File: src/rtl/digit_scan_ctrl_if.sv
// digit_scan_ctrl_if: scan enable/mask inputs and anode/select outputs of the digit scanner
interface digit_scan_ctrl_if;
  logic       en;
  logic [7:0] digit_mask;
  logic [2:0] digit_sel;
  logic [7:0] digit_en_n;
  logic       blank;
  logic       frame_start;
  modport master (output en, digit_mask, input digit_sel, digit_en_n, blank, frame_start);
  modport slave (input en, digit_mask, output digit_sel, digit_en_n, blank, frame_start);
endinterface

File: src/rtl/digit_scan_ctrl.sv
// digit_scan_ctrl: multiplexed 8-digit anode scan with a leading blank gap per slot
// and skipping of digits cleared in the mask.
module digit_scan_ctrl #(
  parameter int PRESCALE = 1000,
  parameter int BLANK    = 4
) (
  input logic clk,
  input logic rst,
  digit_scan_ctrl_if.slave scan
);
  localparam int CW = $clog2(PRESCALE);
  localparam logic [CW-1:0] BLAST = CW'(BLANK - 1);
  localparam logic [CW-1:0] PLAST = CW'(PRESCALE - 1);
  typedef enum logic [1:0] {S_IDLE, S_BLANK, S_SHOW} state_t;
  state_t        state_q;
  logic [CW-1:0] cnt_q;
  logic [2:0]    sel_q;
  logic [7:0]    en_n_q;
  logic          blank_q;
  logic          fs_q;
  logic [7:0]    above_d;
  logic          wrap_d;
  logic [2:0]    first_d;
  logic [2:0]    next_d;
  function automatic logic [2:0] lowest(input logic [7:0] m);
    lowest = 3'd0;
    for (int i = 7; i >= 0; i--)
      if (m[i]) lowest = 3'(i);
  endfunction
  // Candidates strictly above the current digit; none left means the frame wraps.
  always_comb begin
    above_d = scan.digit_mask & (8'hFE << sel_q);
    wrap_d  = above_d == 8'h00;
    first_d = lowest(scan.digit_mask);
    next_d  = wrap_d ? first_d : lowest(above_d);
  end
  always_ff @(posedge clk) begin
    if (rst) begin
      state_q <= S_IDLE;
      cnt_q   <= '0;
      sel_q   <= 3'd0;
      en_n_q  <= 8'hFF;
      blank_q <= 1'b1;
      fs_q    <= 1'b0;
    end else if (!scan.en) begin
      state_q <= S_IDLE;
      cnt_q   <= '0;
      en_n_q  <= 8'hFF;
      blank_q <= 1'b1;
      fs_q    <= 1'b0;
    end else begin
      fs_q <= 1'b0;
      case (state_q)
        S_IDLE: begin
          en_n_q  <= 8'hFF;
          blank_q <= 1'b1;
          if (scan.digit_mask != 8'h00) begin
            sel_q   <= first_d;
            cnt_q   <= '0;
            fs_q    <= 1'b1;
            state_q <= S_BLANK;
          end
        end
        S_BLANK: begin
          cnt_q <= cnt_q + CW'(1);
          if (cnt_q == BLAST) begin
            en_n_q  <= ~(8'd1 << sel_q);
            blank_q <= 1'b0;
            state_q <= S_SHOW;
          end
        end
        S_SHOW: begin
          if (cnt_q == PLAST) begin
            cnt_q   <= '0;
            en_n_q  <= 8'hFF;
            blank_q <= 1'b1;
            state_q <= scan.digit_mask == 8'h00 ? S_IDLE : S_BLANK;
            if (scan.digit_mask != 8'h00) begin
              sel_q <= next_d;
              fs_q  <= wrap_d;
            end
          end else begin
            cnt_q <= cnt_q + CW'(1);
          end
        end
        default: begin
          state_q <= S_IDLE;
          en_n_q  <= 8'hFF;
          blank_q <= 1'b1;
        end
      endcase
    end
  end
  assign scan.digit_sel   = sel_q;
  assign scan.digit_en_n  = en_n_q;
  assign scan.blank       = blank_q;
  assign scan.frame_start = fs_q;
endmodule

File: src/flat_wrapper.sv
// flat-port wrapper written by rule: the top's interface ports become plain ports
module digit_scan_ctrl_flat 
#(
  parameter int PRESCALE = 1000,
  parameter int BLANK    = 4
)
  (clk, rst, scan_en, scan_digit_mask, scan_digit_sel, scan_digit_en_n, scan_blank, scan_frame_start);
  digit_scan_ctrl_if scan_i ();
  input logic clk;
  input logic rst;
  input wire logic [$bits(scan_i.en)-1:0] scan_en;
  input wire logic [$bits(scan_i.digit_mask)-1:0] scan_digit_mask;
  output wire logic [$bits(scan_i.digit_sel)-1:0] scan_digit_sel;
  output wire logic [$bits(scan_i.digit_en_n)-1:0] scan_digit_en_n;
  output wire logic [$bits(scan_i.blank)-1:0] scan_blank;
  output wire logic [$bits(scan_i.frame_start)-1:0] scan_frame_start;
  assign scan_i.en = scan_en;
  assign scan_i.digit_mask = scan_digit_mask;
  assign scan_digit_sel = scan_i.digit_sel;
  assign scan_digit_en_n = scan_i.digit_en_n;
  assign scan_blank = scan_i.blank;
  assign scan_frame_start = scan_i.frame_start;
  digit_scan_ctrl #(.PRESCALE(PRESCALE), .BLANK(BLANK)) u_core (.clk(clk), .rst(rst), .scan(scan_i));
endmodule
File: config.mk
export PLATFORM = ihp-sg13g2
export DESIGN_NAME = digit_scan_ctrl_flat
export DESIGN_NICKNAME = d
export VERILOG_FILES = /design/src/rtl/digit_scan_ctrl_if.sv /design/src/rtl/digit_scan_ctrl.sv /design/src/flat_wrapper.sv
export SDC_FILE = /design/constraint.sdc
export NUM_CORES = 1
export LEC_CHECK = 0
export ABC_AREA = 1
export ABC_CLOCK_PERIOD_IN_PS = 1350
export BUFFER_PORTS_ARGS = -buffer_cell sg13g2_buf_2
export CORE_MARGIN = 30
export CORE_UTILIZATION = 45
export CTS_CLUSTER_SIZE = 6
export DETAILED_ROUTE_END_ITERATION = 16
export PLACE_DENSITY_LB_ADDON = 0.25
export SLEW_MARGIN = 0
export SYNTH_ARGS = -nofsm -noshare
export SYNTH_HDL_FRONTEND = slang
export SYNTH_SLANG_ARGS = --single-unit
File: constraint.sdc
create_clock -name clk -period 1.35 [get_ports clk]
set_input_delay 0.3375 -clock clk [delete_from_list [all_inputs] [get_ports clk]]
set_output_delay 0.3375 -clock clk [all_outputs]
set_load 0.05 [all_outputs]
==> results of run 1 <==
where the power goes:
group | internal (W) | switching (W)
registers | 0.000988 | 0.0000110
clock network | 0.000144 | 0.000166
logic | 0.0000505 | 0.000114
routing by layer:
metal   vias up  GRT usage, %  routed length, um
Metal1      784             -                  -
Metal2      602          9.47               2900
Metal3       12          5.89               2250
Metal4        0             0                 40
Metal5        -             0                  0
state kept, by name (all words and copies together) (netlist names):
name / count
u_core.state_q: 2
u_core.scan.digit_en_n: 8
u_core.scan.blank: 1
u_core.cnt_q: 10
u_core.scan.frame_start: 1
u_core.scan.digit_sel: 3
placed cells by master, fill, tap and decap left out, drive strengths merged, types with 3 or more instances in the layout:
| master | instances |
|---|---|
| nand2b | 3 |
| o21ai | 19 |
| buf | 37 |
| inv | 33 |
| a21oi | 21 |
| nor3 | 13 |
| nand2 | 35 |
| tiehi | 25 |
| nor2 | 26 |
| dfrbpq | 25 |
| nand3 | 15 |
| nor4 | 4 |
critical path, stage by stage (launching register included):
cell and delay, ps:
dfrbpq_1 230, nand2_2 100, nor2_2 110, nand3_1 150, nand2_2 70, nand2_1 90
nor2_2 110, inv_1 80, nor2_1 90, a21oi_1 70
worst paths after layout:
kind	start	endpoint	slack [ps]	depth (start not counted)
worst max-delay path	u_core.cnt_q[0]	u_core.scan.digit_sel[0]	150	9
worst min-delay path	rst	u_core.scan.digit_sel[2]	260	2
worst max register to register	u_core.cnt_q[0]	u_core.scan.digit_sel[0]	150	9
worst min register to register	u_core.scan.blank	u_core.scan.blank	320	2
through the flow:
step	hold slack, ps	utilization, %	total power, W
after floorplan	285	-	0.00112
after global placement	302	53.7	0.00117
after detailed placement	303	53.7	0.00118
after CTS	255	55.2	0.00148
after global routing	254	55.4	0.00152
final	259	55.4	0.00147
layout make-up:
cell class                      count  area [um2]
Tie cell                           25         181
Inverter                           30         167
Clock buffer                        5        72.6
Timing Repair Buffer               32         283
Fill cell                         374        2610
Multi-Input combinational cell    145        1290
Clock inverter                      3        16.3
Sequential cell                    25        1230
logic make-up after synthesis:
kind of cell / after synthesis / share of synthesized area, %
buf+inv: 33 / 7.83
other cells: 1 / 0.265
compound gates: 41 / 13.9
flops: 25 / 44.8
xor+xnor: 3 / 1.59
simple gates: 101 / 31.7
repair_timing:
item,4_1_cts,5_1_grt
hold endpoints to repair,0,0
setup buffers,0,1
setup endpoints to repair,0,2
gates resized for setup,0,1
==> impl_metrics.ini, run 1 <==
[grt]
antenna_violations_before_repair = 0
via_count_of_the_first_global_routing_pass = 1404
globalRoute.totalOverflow = 0
grt_start_max_net_pins = 9
grt_first_pass_wirelength_um = 8280
gr-usage-all-layers_pct = 3.74

[yosys]
synth-seq-area-share_pct = 44.8
ys_seq_elements = 25
synth_most_common_cell = nand2_1
yosysTopAreaCell = dfrbpq_1
netlist_instances = 204
ys_top_cells_by_area = dfrbpq_1 (45%), nand2_1 (8.2%), a21oi_1 (6.6%), o21ai_1 (6.3%), inv_1 (5.6%)
avgSynthCellArea_um2 = 13.4
synth.cell_area_um2 = 2740
fraction_of_synthesized_cell_area_taken_by_the_top_area_cell_type_pct = 44.8
synthesis.yosys.warnings = 1
yosys_most_used_dff = dfrbpq_1
synth_commonest_cells = nand2_1 (31), inv_1 (28), dfrbpq_1 (25), a21oi_1 (20)
yosys.cell_types.count = 25

[worst_setup_path]
timing.critical_path.to_type = flip-flop
cp-start-kind = flip-flop
critical_path.max_fanout = 4
timing_worst_setup_path_type = reg -> reg
arrival_time_at_the_worst_endpoint_ps = 1280
worst_ep_required_time_ps = 1440

[route]
dr.pass1.iters = 4
remaining_drc_errors = 0
dr_wl_cell_um = 19.6
wirelength_um = 5190
vias = 1398
postRouteAntennaNets = 0
route.detailed.vias_per_inst = 5.28
drt_iter0_markers = 74

[run_status]
run_status = finished clean

[cts]
cts.root.buffer_cell = buf_4
cts_hold_buffers = 0
clk-insertion-delay-late_ps = 200
cts_sinks = 25
cts_htree_levels = 2
cts_tree = done
clk_pin_slew_ps = 60
cts-buffers-inserted = 5
clock_path_buffers = 2

[layout]
synthToLayoutAreaGrowth_pct = 18.3
drive_gt1_share_pct = 17.4
final-instance-count-excl-fill = 265
finish.net_count = 275
num_antenna_cells = 0
postLayoutCellArea_um2 = 3240

[floorplanning]
well_tap_count = 0
die_height_um = 138
fp.dieArea_um2 = 19000
boundaryPins = 24
start_util_pct = 46.8
core_area_um2 = 5840
die_width_um = 138
fp-row-count = 20

[sta]
tightest_slew_ps = 249
timing.clock.skew_ps = 11.4
final-hold-violation-count = 0
setup_violations_final = 0
postLayoutSetupSlackWorst_ps = 151
setup_total_negative_slack_ps = 0
max_fanout_violation_count = 0
grt_setup_unrepaired = no
report.final.slew_viol_count = 0
final.min_clock_period_ps = 1200
final_min_period_over_clock_period_pct = 88.8
fmax_ghz = 0.834
slew_headroom_pct = 90.1

[placed_design]
place.detailed.instances = 256
placement.setup.worst_slack_ps = 39.3
cell_area_placed_um2 = 3140
numPortBuffers = 23
gp_congestion = 0.491
dp.final_hpwl_um = 4240

[pwr]
power_per_cell_area_nw_per_um2 = 455
ir_worst_vdd_mv = 3.32
power_leakage_nw = 168

[hold_path]
hp-class = in -> reg

[job]
number_of_max_capacitance_violations_reported = 0
Note: power is estimated with default switching activity, not from simulation.
==> run 2, diff against run 1 <==
--- a/config.mk
+++ b/config.mk
@@ -9,7 +9,7 @@
 export ABC_CLOCK_PERIOD_IN_PS = 1350
 export BUFFER_PORTS_ARGS = -buffer_cell sg13g2_buf_2
 export CORE_MARGIN = 30
-export CORE_UTILIZATION = 45
+export CORE_UTILIZATION = 53
 export CTS_CLUSTER_SIZE = 6
 export DETAILED_ROUTE_END_ITERATION = 16
 export PLACE_DENSITY_LB_ADDON = 0.25
==> impl_metrics.ini, run 2 (same netlist as run 1, synthesis figures left out) <==
[cts]
cts.root.buffer_cell = buf_4
cts_htree_levels = 2
postCtsSetupRepairBufs = 0
postCtsResizedCells = 0
cts_hold_buffers = 0
clk-insertion-delay-late_ps = 200
clk_pin_slew_ps = 40
cts-buffers-inserted = 5
cts_sinks = 25
cts_tree = done
clock_path_buffers = 2

[grt]
use_metal3_pct = 6.62
metal2_usage_pct = 10.3
groute.layer.metal4.usage_pct = 0
gr-usage-all-layers_pct = 4.12
antenna_violations_before_repair = 0
grt.busiest_layer = Metal2
via_count_of_the_first_global_routing_pass = 1438
grt_start_max_net_pins = 9
grt_first_pass_wirelength_um = 8260
globalRoute.totalOverflow = 0

[floorplanning]
fp-row-count = 18
boundaryPins = 24
well_tap_count = 0
die_width_um = 132
start_util_pct = 56.2
die_height_um = 132
fp.dieArea_um2 = 17400
core_area_um2 = 4870

[worst_setup_path]
critical_path.startpoint = u_core.cnt_q[0]
timing_worst_setup_path_type = reg -> reg
cpMostUsedCell = nand2_2
critical_path.n_buffers_inverters = 0
critical_path.reg2reg.startpoint = u_core.cnt_q[0]
worst_ep_required_time_ps = 1420
timing.critical_path.to_type = flip-flop
critical_path.cell_chain = nand2_2, nor2_2, nand3_1, nand2_2, nand2_1, o21ai_1, nor3_1
crit_family = simple AND/OR/NAND/NOR gates
arrival_time_at_the_worst_endpoint_ps = 1300
critical-path-slowest-cell = o21ai_1
cp-start-kind = flip-flop
worst_r2r_path_depth = 7
delay_of_the_slowest_critical_path_stage_ps = 240
ff2ff_setup_slack_ps = 120
crit-reg2reg-capture = u_core.cnt_q[6]
critical_path.max_fanout = 5

[layout]
finish.net_count = 276
largest-register = u_core.cnt_q
nFillCells = 278
utilization_pct = 66.4
drive_gt1_share_pct = 16.2
layout.cells.most_common_list = inv_1 (31), nand2_1 (31), dfrbpq_1 (25), tiehi (25), buf_2 (23)
seq_area_um2 = 1220
synthToLayoutAreaGrowth_pct = 18.2
multiInputGateArea_um2 = 1290
final-instance-count-excl-fill = 266
num_antenna_cells = 0
max_reg_flops = 10

[pwr]
power_leakage_nw = 112
ir_worst_vdd_mv = 3.56
power_per_cell_area_nw_per_um2 = 453

[hold_path]
hold_end = u_core.scan.digit_sel[2]
hp-start = rst
hp-class = in -> reg
hold-path-cell-count = 2

[placed_design]
placement.setup.worst_slack_ps = 30.7
dp.final_hpwl_um = 4180
gp_congestion = 0.492
place.detailed.instances = 258
numPortBuffers = 23

[sta]
final_min_period_over_clock_period_pct = 91.3
fmax_ghz = 0.811
timing.clock.skew_ps = 10.6
report.final.slew_viol_count = 0
grt_setup_unrepaired = no
slew_headroom_pct = 90.2
setup_violations_final = 0
max_fanout_violation_count = 0
postLayoutSetupSlackWorst_ps = 117
final-hold-violation-count = 0
setup_total_negative_slack_ps = 0
tightest_slew_ps = 246
final.min_clock_period_ps = 1230
hold_slack_ps = 274

[job]
number_of_max_capacitance_violations_reported = 0

[route]
postRouteAntennaNets = 0
remaining_drc_errors = 0
wirelength_um = 4970
vias = 1413
route.detailed.vias_per_inst = 5.31
drt_iter0_markers = 74
dr.pass1.iters = 4
dr_wl_cell_um = 18.7

[run_status]
run_status = finished clean
run 2: cell types whose count changed in the layout (fill, tap and decap cells not counted), sizes merged:
cell / change
buf: +1
run 2: area by class of cell:
cell class	instances	share of cell area, %
sequential	25	37.9
inverter	30	5.16
timing repair buffer	33	8.70
multi-input combinational	145	39.9
clock inverter	3	0.505
tie	25	5.61
clock buffer	5	2.24
run 2: worst reg2reg max path: stages (launching register included):
cell and delay [ps]:
dfrbpq_1 230, nand2_2 100, nor2_2 110, nand3_1 160, nand2_2 70, nand2_1 110
o21ai_1 240, nor3_1 90
run 2: worst max path at each step:
stage	depth (start not counted)	slack (ps)	to
floorplan	10	170	u_core.scan.digit_sel[0]
global placement	10	80	u_core.cnt_q[4]
detailed placement	10	30	u_core.cnt_q[7]
CTS	7	120	u_core.cnt_q[6]
global route	10	20	u_core.scan.digit_sel[0]
finish	7	120	u_core.cnt_q[6]
run 2: per-layer routing:
metal,wire (um),vias up
Metal5,0,-
Metal4,48,0
Metal3,2210,18
Metal2,2710,604
Metal1,-,791
run 2: where the power goes:
part / total, W / switching (W) / internal, W
clock network: 0.000303 / 0.000159 / 0.000144
logic: 0.000162 / 0.000113 / 0.0000489
registers: 0.00100 / 0.0000124 / 0.000988
run 2: through the flow:
step                area, um2  power [W]
detailed placement       3140    0.00117
CTS                      3230    0.00148
global placement         3140    0.00117
finish                   3230    0.00147
global route             3230    0.00153
floorplan                2910    0.00112
==> run 3, diff against run 2 <==
--- a/config.mk
+++ b/config.mk
@@ -6,7 +6,7 @@
 export NUM_CORES = 1
 export LEC_CHECK = 0
 export ABC_AREA = 1
-export ABC_CLOCK_PERIOD_IN_PS = 1350
+export ABC_CLOCK_PERIOD_IN_PS = 1300
 export BUFFER_PORTS_ARGS = -buffer_cell sg13g2_buf_2
 export CORE_MARGIN = 30
 export CORE_UTILIZATION = 53
==> constraint.sdc (replaced) <==
create_clock -name clk -period 1.3 [get_ports clk]
set_input_delay 0.325 -clock clk [delete_from_list [all_inputs] [get_ports clk]]
set_output_delay 0.325 -clock clk [all_outputs]
set_load 0.05 [all_outputs]
==> impl_metrics.ini, run 3 (same netlist as run 1, synthesis figures left out) <==
[run_status]
run_status = finished clean

[route]
remaining_drc_errors = 0
dr.pass1.iters = 4
dr_wl_cell_um = 18.4
postRouteAntennaNets = 0
route.detailed.vias_per_inst = 5.29
wirelength_um = 4970
drt_iter0_markers = 88
vias = 1429

[grt]
via_count_of_the_first_global_routing_pass = 1433
grt_first_pass_wirelength_um = 8160
gr-usage-all-layers_pct = 4.07
globalRoute.totalOverflow = 0
antenna_violations_before_repair = 0
grt_start_max_net_pins = 9

[placed_design]
dp.final_hpwl_um = 4060
gp_congestion = 0.492
place.detailed.instances = 260
numPortBuffers = 23

[floorplanning]
start_util_pct = 56.2
boundaryPins = 24
fp.dieArea_um2 = 17400
die_height_um = 132
core_area_um2 = 4870
die_width_um = 132
well_tap_count = 0
fp-row-count = 18

[layout]
layout.cells.most_common_list = inv_1 (31), nand2_1 (31), tiehi (25), buf_2 (24), dfrbpq_1 (21)
finish.net_count = 280
largest-register = u_core.cnt_q
num_antenna_cells = 0
nFillCells = 282
drive_gt1_share_pct = 18.1
final-instance-count-excl-fill = 270
synthToLayoutAreaGrowth_pct = 19.8
max_reg_flops = 10

[cts]
cts_tree = done
cts_htree_levels = 2
cts-buffers-inserted = 5
clk-insertion-delay-late_ps = 200
clk_pin_slew_ps = 50
cts_sinks = 25
cts.root.buffer_cell = buf_4
clock_path_buffers = 2
cts_hold_buffers = 0

[sta]
setup_violations_final = 0
max_fanout_violation_count = 0
report.final.slew_viol_count = 0
final.min_clock_period_ps = 1190
timing.clock.skew_ps = 9.73
grt_setup_unrepaired = no
tightest_slew_ps = 219
final_min_period_over_clock_period_pct = 91.5
slew_headroom_pct = 91.3
final-hold-violation-count = 0
fmax_ghz = 0.840
setup_total_negative_slack_ps = 0

[worst_setup_path]
ff2ff_setup_slack_ps = 110
critical_path.startpoint = u_core.cnt_q[1]
crit-reg2reg-capture = u_core.cnt_q[9]
worst_ep_required_time_ps = 1370
cp-start-kind = flip-flop
critical-path-slowest-cell = dfrbpq_1
critical_path.max_fanout = 4
timing.critical_path.to_type = flip-flop
worst_r2r_path_depth = 7
arrival_time_at_the_worst_endpoint_ps = 1260
critical_path.cell_chain = nand2_2, nor2_2, nand2_2, nor2_2, nand4_1, xnor2_1, o21ai_1
delay_of_the_slowest_critical_path_stage_ps = 220
critical_path.reg2reg.startpoint = u_core.cnt_q[1]
timing_worst_setup_path_type = reg -> reg

[pwr]
power_leakage_nw = 106
power_per_cell_area_nw_per_um2 = 467
ir_worst_vdd_mv = 10.5

[hold_path]
hold_end = u_core.scan.digit_sel[2]
hold-path-cell-count = 2
hp-start = rst
hp-class = in -> reg

[job]
number_of_max_capacitance_violations_reported = 0
[run 3: layout make-up]
cell class / count / area [um2] / share of cell area [%]
multi-input cells: 145 / 1290 / 39.3
flip-flops and latches: 25 / 1230 / 37.6
inverters: 30 / 167 / 5.09
clock inverters: 3 / 16.3 / 0.498
repair buffers: 37 / 319 / 9.74
clock buffers: 5 / 72.6 / 2.21
tie cells: 25 / 181 / 5.53
[run 3: metrics by stage]
step | hold slack (ps) | worst slack, ps | utilization (%) | instance area [um2] | total power, W
floorplan | 285 | 122 | - | 2910 | 0.00117
global placement | 302 | 52.5 | 65.1 | 3170 | 0.00122
detailed placement | 309 | 33.3 | 65.1 | 3170 | 0.00122
CTS | 240 | 90.4 | 66.9 | 3260 | 0.00154
global route | 237 | 2.32 | 67.4 | 3280 | 0.00159
finish | 246 | 110 | 67.4 | 3280 | 0.00153
[run 3: power breakdown]
part / total, W / switching (W) / internal (W)
Combinational: 0.000173 / 0.000118 / 0.0000552
Sequential: 0.00104 / 0.0000112 / 0.00103
Clock: 0.000321 / 0.000171 / 0.000149
Total: 0.00153 / 0.000300 / 0.00123
[run 3: worst max-delay path by stage]
stage               cells after the start  slack, ps                        to
CTS                                     9         90  u_core.scan.digit_sel[1]
global placement                       10         50  u_core.scan.digit_sel[1]
floorplan                              10        120  u_core.scan.digit_sel[0]
global route                            9          2  u_core.scan.digit_sel[1]
finish                                  7        110           u_core.cnt_q[9]
detailed placement                     10         30  u_core.scan.digit_sel[1]
[run 3: per-layer routing]
layer	global-route usage (%)	routed length, um	part of all wire (%)	vias to the layer above
Metal1	-	-	-	796
Metal2	10.2	2630	53	615
Metal3	6.52	2180	44	18
Metal4	0	157	3.2	0
Metal5	0	0	0	-
[run 3: repair_timing]
action,4_1_cts,5_1_grt
endpoints found under the setup margin,0,4
setup buffers,0,2
endpoints found under the hold margin,0,0
gates resized for setup,0,4
[run 3: critical path: cells and delay by family, from the launching register on]
kind,cells,cell delay [ps]
xor+xnor,1,150
compound gates,1,90
flops,1,220
simple gates,5,620
